==> config.mk <==
export PLATFORM = asap7
export DESIGN_NAME = seq_slice_adder
export DESIGN_NICKNAME = d
export VERILOG_FILES = /design/src/rtl/seq_slice_adder_pkg.sv /design/src/rtl/seq_slice_adder_slice_adder.sv /design/src/rtl/seq_slice_adder.sv
export SDC_FILE = /design/constraint.sdc
export NUM_CORES = 1
export LEC_CHECK = 0
export BUFFER_PORTS_ARGS = -buffer_cell BUFx2_ASAP7_75t_R
export CORE_MARGIN = 1
export CORE_UTILIZATION = 55
export CORNER = WC
export CTS_CLUSTER_DIAMETER = 40
export DETAILED_ROUTE_END_ITERATION = 10
export GPL_TIMING_DRIVEN = 1
export PLACE_DENSITY = 0.83
export SKIP_CTS_REPAIR_TIMING = 1
export SLEW_MARGIN = 20
export SYNTH_ARGS = -nofsm -noshare
export SYNTH_HDL_FRONTEND = slang
export SYNTH_SLANG_ARGS = --single-unit
==> constraint.sdc <==
# times in ps, capacitances in fF
create_clock -name clk -period 1060 [get_ports clk]
set_input_delay 212 -clock clk [delete_from_list [all_inputs] [get_ports clk]]
set_output_delay 212 -clock clk [all_outputs]
set_load 5 [all_outputs]
==> src/rtl/seq_slice_adder_pkg.sv <==
// Shared types and elaboration helpers for the slice-serial adder.
package seq_slice_adder_pkg;

  typedef enum logic [1:0] {
    IDLE,
    RUN,
    DONE
  } state_t;

  function automatic int unsigned calc_nslice(input int unsigned width, input int unsigned chunk);
    return width / chunk;
  endfunction

  // Index register width; a single-slice build still needs one bit.
  function automatic int unsigned idx_width(input int unsigned nslice);
    return (nslice <= 1) ? 1 : $clog2(nslice);
  endfunction

endpackage

==> src/rtl/seq_slice_adder_slice_adder.sv <==
// Combinational CHUNK-bit adder with carry in and carry out.
module slice_adder #(
  parameter int unsigned CHUNK = 4
) (
  input  logic [CHUNK-1:0] a_s,
  input  logic [CHUNK-1:0] b_s,
  input  logic             c_i,
  output logic [CHUNK-1:0] s,
  output logic             c_o
);

  assign {c_o, s} = (CHUNK+1)'(a_s) + (CHUNK+1)'(b_s) + (CHUNK+1)'(c_i);

endmodule

==> src/rtl/seq_slice_adder.sv <==
// Multi-cycle adder: sums CHUNK bits per clock through a registered carry.
// Optional ADDSUB_EN macro adds a 'sub' port selecting a - b.
module seq_slice_adder
  import seq_slice_adder_pkg::*;
#(
  parameter int unsigned WIDTH = 32,
  parameter int unsigned CHUNK = 4
) (
  input  logic             clk,
  input  logic             rst_n,
  input  logic             in_valid,
  output logic             in_ready,
  input  logic [WIDTH-1:0] a,
  input  logic [WIDTH-1:0] b,
  input  logic             cin,
`ifdef ADDSUB_EN
  input  logic             sub,
`endif
  output logic             out_valid,
  input  logic             out_ready,
  output logic [WIDTH-1:0] sum,
  output logic             cout
);

  localparam int unsigned NSLICE = calc_nslice(WIDTH, CHUNK);
  localparam int unsigned IW     = idx_width(NSLICE);
  localparam logic [IW-1:0] LAST = IW'(NSLICE - 1);

  state_t           state_q;
  logic [IW-1:0]    idx_q;
  logic             carry_q;
  logic [WIDTH-1:0] a_q;
  logic [WIDTH-1:0] b_q;
  logic [WIDTH-1:0] sum_q;
  logic             cout_q;
  logic             out_valid_q;

  logic [WIDTH-1:0] b_d;
  logic             carry_d;
  logic [CHUNK-1:0] a_s;
  logic [CHUNK-1:0] b_s;
  logic [CHUNK-1:0] s;
  logic             c_o;

  // Subtraction is folded into the latched operand: a + ~b + 1.
  always_comb begin
    b_d     = b;
    carry_d = cin;
`ifdef ADDSUB_EN
    if (sub) begin
      b_d     = ~b;
      carry_d = 1'b1;
    end
`endif
  end

  assign a_s = a_q[idx_q * CHUNK +: CHUNK];
  assign b_s = b_q[idx_q * CHUNK +: CHUNK];

  slice_adder #(
    .CHUNK(CHUNK)
  ) u_slice (
    .a_s(a_s),
    .b_s(b_s),
    .c_i(carry_q),
    .s  (s),
    .c_o(c_o)
  );

  assign in_ready  = (state_q == IDLE) || ((state_q == DONE) && out_ready);
  assign out_valid = out_valid_q;
  assign sum       = sum_q;
  assign cout      = cout_q;

  always_ff @(posedge clk or negedge rst_n) begin
    if (!rst_n) begin
      state_q     <= IDLE;
      idx_q       <= '0;
      carry_q     <= 1'b0;
      a_q         <= '0;
      b_q         <= '0;
      sum_q       <= '0;
      cout_q      <= 1'b0;
      out_valid_q <= 1'b0;
    end else if (in_valid && in_ready) begin
      // Covers both IDLE and the consume-and-reload cycle in DONE.
      a_q         <= a;
      b_q         <= b_d;
      carry_q     <= carry_d;
      idx_q       <= '0;
      sum_q       <= '0;
      cout_q      <= 1'b0;
      out_valid_q <= 1'b0;
      state_q     <= RUN;
    end else begin
      case (state_q)
        IDLE: ;
        RUN: begin
          sum_q[idx_q * CHUNK +: CHUNK] <= s;
          carry_q                       <= c_o;
          idx_q                         <= idx_q + 1'b1;
          if (idx_q == LAST) begin
            cout_q      <= c_o;
            out_valid_q <= 1'b1;
            idx_q       <= '0;
            state_q     <= DONE;
          end
        end
        DONE: begin
          if (out_ready) begin
            out_valid_q <= 1'b0;
            state_q     <= IDLE;
          end
        end
        default: state_q <= IDLE;
      endcase
    end
  end

endmodule

After elaboration in Yosys (flattened, before gate mapping)
Cells that the tools add are included.

Bits of input ports: 69. Flip-flop bits (word level): 104. Output and inout bits: 35. Logic and storage cells: 51.

Equality and inequality tests: 6. Add/sub/neg operators: 4. Shifts and indexed selects: 4. Reductions and logical operators: 10. Mux-type cells: 19.

Operators by type and width (number): $mux 32 (2); $shiftx 32x6->4 (2); $neg 5->34 (1); $shift 4x34->32 const A (1); $shiftx 4x34->32 (1); $bwmux 32 (1); $mux 3 (3); $mux 1 (8); $mux 2 (3); $pmux 2 s3 (1); $reduce_and 3->1 (2); $add 4x4->5 (1); $add 5x1->5 (1); $reduce_bool 2->1 (2); $add 3x1->3 const B (1); $eq 3x3->1 const B (1); $ne 3x2->1 const B (1); $ne 3x3->1 const B (1); $reduce_bool 3->1 (1); $eq 2x1->1 const B (1); $eq 2x2->1 const B (1); $logic_and 1x1->1 (2); $logic_not 2->1 (1); $ne 2x1->1 const B (1); other kinds (3) (3).

Depth between registers and ports, before layout
Gate-level depths: netlist of the first run.

Depth after elaboration: 7. Gate-level depth with buffers: 15.

Modules after synthesis
Synthesis of the first run repeated with hierarchy kept, for this count alone.

Cells, all modules: 559. Area total of the unflattened synthesis: 79.228 µm².

Modules (own cells, without submodules): seq_slice_adder (times used 1, cells each 545, area each 77.434 µm²); slice_adder (times used 1, cells each 14, area each 1.793 µm²).

Worst setup path after synthesis of the first run
OpenSTA, ideal clock, no wires.

Path type: register to register. Start point: register idx_q[1]. End point: register sum_q[13] (netlist: sum[13]). Slack: 366.5 ps. Clock period less this slack: 693.5 ps. Data arrival time: 660.2 ps. Stages on the path, launching flop included: 13. Cells stage by stage: DFFASRHQNx1 BUFx12f BUFx4f BUFx2 AND2x2 AO21x1 OA222x2 AO21x1 FAx1 INVx1 FAx1 AO32x1 BUFx2.

Cells in the longest elaborated chain, start to end: 7.

RTL lines: start: declaration (RTL line seq_slice_adder.sv:30) `logic [IW-1:0] idx_q;`; start signal: assignment (RTL line seq_slice_adder.sv:101) `idx_q <= idx_q + 1'b1;`; $shiftx 32x6->4, on equally long branches (RTL line seq_slice_adder.sv:57, seq_slice_adder.sv:58); $add 4x4->5 (RTL line seq_slice_adder_slice_adder.sv:12) `assign {c_o, s} = (CHUNK+1)'(a_s) + (CHUNK+1)'(b_s) + (CHUNK+1)'(c_i);`; $add 5x1->5 (RTL line seq_slice_adder_slice_adder.sv:12); $shiftx 4x34->32 (RTL line seq_slice_adder.sv:99) `sum_q[idx_q * CHUNK +: CHUNK] <= s;`; $bwmux 32 * (RTL line seq_slice_adder.sv:99); $mux 32 * (RTL line seq_slice_adder.sv:96) `case (state_q)`; $mux 32 * (RTL line seq_slice_adder.sv:85) `end else if (in_valid && in_ready) begin`; end signal: indexed assignment (RTL line seq_slice_adder.sv:99); end: declaration (RTL line seq_slice_adder.sv:34) `logic [WIDTH-1:0] sum_q;`.

Mark *: on every way between the ends. The rest lies on a longest branch, timed or not. The select of a mux whose other input is x is not followed. A chain may end at the register's enable or synchronous reset.

Final worst setup path of the first run
Start point: register idx_q[1]. End point: register sum_q[17] (netlist: sum[17]).

Same word-level chain as after synthesis.

==> results by group, run 1 <==
Timing
  – Final WS setup: about 220 ps
  – Max transition margin: 28.3%
  – Worst slew pin tran: about 230 ps
  – Clock Skews: around 7.4 ps
  – Final setup viols: 0
  – Fin. max-slew vios: 0
  – Max Fclk: 1.19 GHz
  – Period utilization: 79.1%
  – Final hold slack: approximately 84 ps
  – Hold Fails Final Rpt: 0
  – Period minus WS final: between 800 and 900 ps
  – Setup TNS: 0 ps
  – Unrepaired setup endpoints after global routing: no

Floorplanning
  – Site Rows: 42
  – Number of I/O pins: 104
  – Die ar.: ~190 um2
  – Initial core utilization: between 50% and 60%
  – Die height: 13.7 um
  – Core ar.: 132 um2
  – Die Wd: approximately 14 um

Place
  – Post-Place Setup Slack: 231 ps
  – I/O Buffers: between 100 and 150
  – DP HPWL: about 1100 um
  – Gpl congestion: 0.545

Power
  – VDD IR max: 0.00251 V
  – Final Total Pwr: 0.000539 W
  – LEAKAGE: 780 nW
  – Pwr/cell area: 6030 nW/um2

Run
  – Max-Cap Viols: 0

Setup path
  – Worst EP arrival: 900 ps
  – Slowest cell on crit path: DFFASRHQNx1
  – WP data required: 1122 ps
  – Worst-path fanout max: 17
  – WS Path Type: reg -> reg
  – CP Launch Type: flop
  – Critical Path Sink Type: flop
  – CP max stage delay: ~170 ps
  – Critical Path, Cell by Cell: INVx1, AO21x1, OA22x2, OA211x2, AO21x1, FAx1, INVx1, FAx1, INVx1, OAI22x1
  – Cell repeated most along the worst path: INVx1

Detailed routing
  – DR pass1 iterations: 3
  – Remaining DRCs: 0
  – 1st-iter DRT viols: 129
  – Routed wire length: 1460 um
  – Drt wl/cell: between 1.5 and 2 um
  – Antenna Nets Post-Route: 0
  – Vias per std cell: 6.66
  – Via Count: approximately 5,000

Cells and area
  – Final net count: 752
  – Share of cells above drive strength 1: 26.9%
  – Area Overhead vs Synth: 19.0%
  – # fillers: about 650
  – Antenna cells: 0

Logic synthesis
  – Cell area after synthesis: around 75 um2
  – Register area share after synthesis: 52.5%
  – Post-Synthesis Cells: between 400 and 500
  – Ys flop type: DFFASRHQNx1
  – Yosys Warn Count: 1
  – Synth Register Bits: 104
  – Syn Area/Cell: about 0.15 um2
  – Unique masters post-synth: 37
  – FFs w/ async S/R, synth: 100%

GRT
  – Vias in the first global route: 4,800
  – GRT Total Usage: 9.72%
  – Largest net degree at the start of global routing: 54
  – First-pass GRT wire length: 2370 um
  – Gr ovfl total: 0

Clock tree
  – Clock latency at the later pin of the worst-skew pair: a little under 100 ps
  – CTS sink cnt: 104
  – Root buffer selected by CTS: BUFx4
  – CTS tree: built
  – H-tree depth: 3
  – Clock tree buffer depth: 2
  – Clock transition at path regs: 43 ps
  – CTS Buf Count: 9

Hold path
  – Hold crit path type: reg -> reg

Run status
  – Outcome: completed
-- path summary, 6_finish.rpt --
kind / cells after the start / slack (ps) / to / startpoint
worst max-delay path: 10 / 222 / sum[17]$_DFFE_PN0P_ / idx_q[1]$_DFFE_PN0P_
worst min-delay path: 1 / 84 / sum[18]$_DFFE_PN0P_ / sum[18]$_DFFE_PN0P_
worst max register to register: 10 / 222 / sum[17]$_DFFE_PN0P_ / idx_q[1]$_DFFE_PN0P_
worst min register to register: 1 / 84 / sum[18]$_DFFE_PN0P_ / sum[18]$_DFFE_PN0P_
max in group asynchronous: 4 / 697 / a_q[3]$_DFFE_PN0P_ / rst_n
min in group asynchronous: 1 / 145 / sum[26]$_DFFE_PN0P_ / rst_n
-- placed cells by master, fill, tap and decap left out, types with 3 or more instances in the layout --
cell type    count
INVx1           51
OR2x2            3
OA222x2          4
OA21x2           3
AND2x2          22
TIEHIx1        104
AO22x1           4
FAx1             3
AO21x1          87
OR3x1            9
OA22x2           4
OA211x2         11
OAI22x1         26
NOR2x1          65
AOI21x1          3
BUFx8            4
DFFASRHQNx1    104
BUFx4           10
NAND2x1         20
AO32x1           4
BUFx2          104
AND3x1          13
-- metal layers --
layer,part of all wire (%),wire (um),track usage [%],vias to the layer above
M2,36,527,22.9,2769
M4,12,172,3.14,57
M5,3.7,54,3.58,0
M6,0,0,0,0
M3,48,707,18.5,388
M1,-,-,-,1901
M7,0,0,0,-
-- power breakdown --
group	internal, W	total [W]	switching [W]	leakage [nW]
Clock	0.0000253	0.0000530	0.0000276	33.7
Combinational	0.000132	0.000309	0.000176	516
Sequential	0.000142	0.000177	0.0000340	231
-- cell usage after synthesis, drive strengths merged (2+ instances only) --
cell	number	area share [%]
DFFASRHQN	104	53
INV	53	3.2
AOI21	3	0.47
AO221	2	0.39
OA211	11	1.7
FA	3	0.82
NAND2	22	2.7
OA22	4	0.78
OAI22	26	5.0
AO21	87	10
XNOR2	2	0.43
AND3	13	1.5
OA222	4	0.93
AND2	23	2.8
AO22	4	0.70
NOR2	65	7.6
OR2	3	0.35
OR3	9	1.0
OA21	3	0.41
BUF	41	4.6
AO32	4	0.62
-- state kept, by name, indices dropped and copies added, names as in the netlist --
name / count
a_q: 32
b_q: 32
sum: 32
idx_q: 3
state_q: 2
carry_q: 1
cout: 1
out_valid: 1
-- per-stage QoR --
step	instances	util, %	area, um2
2_1_floorplan	597	-	79.6
5_1_grt	768	67.9	89.4
6_report	768	67.9	89.4
4_1_cts	764	67.3	88.6
3_5_place_dp	749	65.8	86.7
3_3_place_gp	749	65.8	86.7
-- worst max-delay path, delay by kind of cell, from the launching register on --
kind                     cells  cell delay [ps]
AO/OA/AOI/OAI                5              217
flip-flops                   1              167
adder cells (fa/ha/maj)      2              198
buffers and inverters        3              218
-- area by class of cell --
type	instances	area (um2)	share of cell area (%)
clock inverter	1	0.0875	0.0979
tie	104	4.55	5.09
inverter	53	2.38	2.66
clock buffer	14	1.82	2.04
timing repair buffer	113	8.88	9.94
multi-input combinational	295	29.8	33.3
sequential	104	39.4	44.1
tap	84	2.45	2.74
-- cell families after synthesis --
group	count (synthesis)	share of synthesized area, %
xor gates and xnor gates	3	0.660
adders and majority gates	4	0.990
DFF	104	52.5
buffers and inverters	94	7.77
AOI/OAI and AO/OA	151	21.8
other	1	0.0583
and+or+nand+nor	137	16.2
(Power assumes the default switching activity.)
==> inputs of run 2 (changes only) <==
--- a/config.mk
+++ b/config.mk
@@ -5,14 +5,15 @@
 export SDC_FILE = /design/constraint.sdc
 export NUM_CORES = 1
 export LEC_CHECK = 0
+export ABC_AREA = 1
 export BUFFER_PORTS_ARGS = -buffer_cell BUFx2_ASAP7_75t_R
 export CORE_MARGIN = 1
-export CORE_UTILIZATION = 55
+export CORE_UTILIZATION = 52
 export CORNER = WC
 export CTS_CLUSTER_DIAMETER = 40
 export DETAILED_ROUTE_END_ITERATION = 10
 export GPL_TIMING_DRIVEN = 1
-export PLACE_DENSITY = 0.83
+export PLACE_DENSITY = 0.82
 export SKIP_CTS_REPAIR_TIMING = 1
 export SLEW_MARGIN = 20
 export SYNTH_ARGS = -nofsm -noshare
==> constraint.sdc (replaced) <==
# times in ps, capacitances in fF
create_clock -name clk -period 770 [get_ports clk]
set_input_delay 154 -clock clk [delete_from_list [all_inputs] [get_ports clk]]
set_output_delay 154 -clock clk [all_outputs]
set_load 5 [all_outputs]
==> results by group, run 2 <==
Cells and area
  – Share of cells above drive strength 1: 24.1%
  – Final net count: 818
  – Post-Layout Cell Count: between 800 and 900
  – Commonest cells after routing, fill and taps aside: BUFx2, DFFASRHQNx1, TIEHIx1
  – Area Overhead vs Synth: 16.6%
  – Antenna cells: 0
  – Most common cell after layout, fill and taps aside: BUFx2
  – # fillers: 764

Detailed routing
  – Routed wire length: 1580 um
  – DR pass1 iterations: 4
  – 1st-iter DRT viols: 167
  – Via Count: 5,552
  – Vias per std cell: about 6.6
  – Drt wl/cell: 1.88 um
  – Antenna Nets Post-Route: 0
  – Remaining DRCs: 0

Logic synthesis
  – Synth area leader: DFFASRHQNx1
  – Post-Synthesis Cells: between 500 and 600
  – Yosys top cell area share: 48.5%
  – Unique masters post-synth: 31
  – Register area share after synthesis: 48.5%
  – Synth Register Bits: 104
  – Yosys Warn Count: 1
  – FFs w/ async S/R, synth: 100%
  – Cell area after synthesis: slightly above 80 um2
  – Syn Area/Cell: 0.143 um2
  – Commonest cells post-synth: DFFASRHQNx1, NOR2x1, AO21x1
  – Count leader, synth: DFFASRHQNx1
  – Ys flop type: DFFASRHQNx1
  – Synth area leaders: DFFASRHQNx1, NOR2x1, AO21x1, INVx1, OAI21x1

Timing
  – Unrepaired setup endpoints after global routing: no
  – Final WS setup: 38.5 ps
  – Period utilization: between 90 and 100%
  – Worst slew pin tran: approximately 200 ps
  – Period minus WS final: 732 ps
  – Clock Skews: 7.78 ps
  – Hold Fails Final Rpt: 0
  – Fin. max-slew vios: 0
  – Max transition margin: 36.0%
  – Final setup viols: 0
  – Max Fclk: approximately 1.4 GHz
  – Setup TNS: 0 ps

Floorplanning
  – Die ar.: 210 um2
  – Number of I/O pins: 104
  – Initial core utilization: 53.8%
  – Die Wd: 14.5 um
  – Core ar.: 151 um2
  – Die height: 14.5 um
  – Site Rows: 45

Setup path
  – RR Endpoint: sum[7]$_DFFE_PN0P_
  – Critical Path Sink Type: flop
  – CP Launch Type: flop
  – Worst-path fanout max: 13
  – CP Capture Point: sum[7]$_DFFE_PN0P_
  – Register-to-register setup slack: ~38 ps
  – R2r worst-path depth: 12
  – WS Path Type: reg -> reg
  – RR Startpoint: idx_q[1]$_DFFE_PN0P_
  – Worst EP arrival: 802 ps
  – WP data required: 840 ps
  – CP startpoint: idx_q[1]$_DFFE_PN0P_

Power
  – Pwr/cell area: between 7000 and 8000 nW/um2
  – VDD IR max: 0.00213 V
  – LEAKAGE: 828 nW

Clock tree
  – Root buffer selected by CTS: BUFx4
  – H-tree depth: 3
  – Clock latency at the later pin of the worst-skew pair: 99 ps
  – CTS tree: built
  – Clock transition at path regs: roughly 45 ps
  – CTS Buf Count: 9
  – CTS sink cnt: 104
  – Clock tree buffer depth: 2

GRT
  – GRT Total Usage: 9.42%
  – Largest net degree at the start of global routing: 70
  – First-pass GRT wire length: 2560 um
  – Vias in the first global route: 5,373
  – Gr ovfl total: 0

Place
  – DP HPWL: 1200 um
  – Placed Cells: 821
  – I/O Buffers: 103
  – Post-Place Setup Slack: 37.1 ps
  – Gpl congestion: a little under 0.6

Run status
  – Outcome: completed

Run
  – Max-Cap Viols: 0

Hold path
  – Hold crit path type: in -> async
-- run 2: changes by cell type after synthesis, sizes merged, moves of 8 or more --
| cell | delta |
|---|---|
| NAND2 | +11 |
| AND2 | -12 |
| BUF | +11 |
| OR3 | -8 |
| OAI22 | -11 |
| INV | +35 |
| OA211 | -9 |
| AOI21 | +12 |
| NOR2 | +28 |
| AO32 | +20 |
| OAI21 | +25 |
| AO21 | -12 |
-- run 2: logic make-up (layout without fill, tap and decap cells) --
family / after synthesis / in the layout / synth area share, %
AOI/OAI and AO/OA: 173 / 173 / 22.9
adders and majority gates: 3 / 3 / 0.754
buffers and inverters: 140 / 221 / 11.1
DFF: 104 / 104 / 48.5
other: 1 / 104 / 0.0539
and+or+nand+nor: 145 / 145 / 16.6
-- run 2: layout make-up --
cell class	instances	area [um2]	share of cell area [%]
multi-input cells	321	32.7	34.5
flip-flops and latches	104	39.4	41.6
tie cells	104	4.55	4.80
clock buffers	12	1.50	1.59
repair buffers	118	9.26	9.78
clock inverters	3	0.467	0.493
well taps	90	2.62	2.77
inverters	88	4.17	4.40
-- run 2: critical path, cell delays in order, from the launching register on --
cell and delay (ps):
DFFASRHQNx1 144, INVx4 60, NOR2x2 50, AOI22x1 25, OA21x2 32, AO32x1 56
FAx1 53, INVx1 38, AO21x1 41, AOI21x1 23, FAx1 64, INVx1 59
AO32x1 56
-- run 2: worst min path at each step --
stage	startpoint	end	slack [ps]	cells after the start
2_1_floorplan	a_q[16]$_DFFE_PN0P_	a_q[16]$_DFFE_PN0P_	108	2
3_3_place_gp	sum[19]$_DFFE_PN0P_	sum[19]$_DFFE_PN0P_	99	2
3_5_place_dp	sum[31]$_DFFE_PN0P_	sum[31]$_DFFE_PN0P_	101	2
4_1_cts	a[13]	a_q[13]$_DFFE_PN0P_	76	2
5_1_grt	rst_n	sum[2]$_DFFE_PN0P_	48	1
6_report	rst_n	sum[2]$_DFFE_PN0P_	56	1
-- run 2: metal layers --
metal  GRT usage (%)  vias to the layer above  share of wire, %  routed length [um]
M7                 0                        -                 0                   0
M6                 0                        0                 0                   0
M5              3.01                        0               3.8                  60
M4              3.30                       53                12                 182
M3              18.9                      380                50                 795
M2              21.0                     3050                34                 540
M1                 -                     2069                 -                   -
-- run 2: per-stage QoR --
| step | total power, W | util, % | area, um2 | hold slack (ps) |
|---|---|---|---|---|
| global placement | 0.000648 | 60.9 | 92.0 | 98.9 |
| global route | 0.000757 | 62.8 | 94.7 | 47.5 |
| CTS | 0.000727 | 62.2 | 93.9 | 75.8 |
| detailed placement | 0.000657 | 60.9 | 92.0 | 101 |
| floorplan | 0.000615 | - | 85.7 | 108 |
| finish | 0.000729 | 62.8 | 94.7 | 56.4 |
-- run 2: report_power, final --
group	leakage [nW]	internal, W	total [W]	switching [W]
Sequential	231	0.000196	0.000241	0.0000443
Clock	30.7	0.0000301	0.0000707	0.0000406
Combinational	567	0.000162	0.000418	0.000255
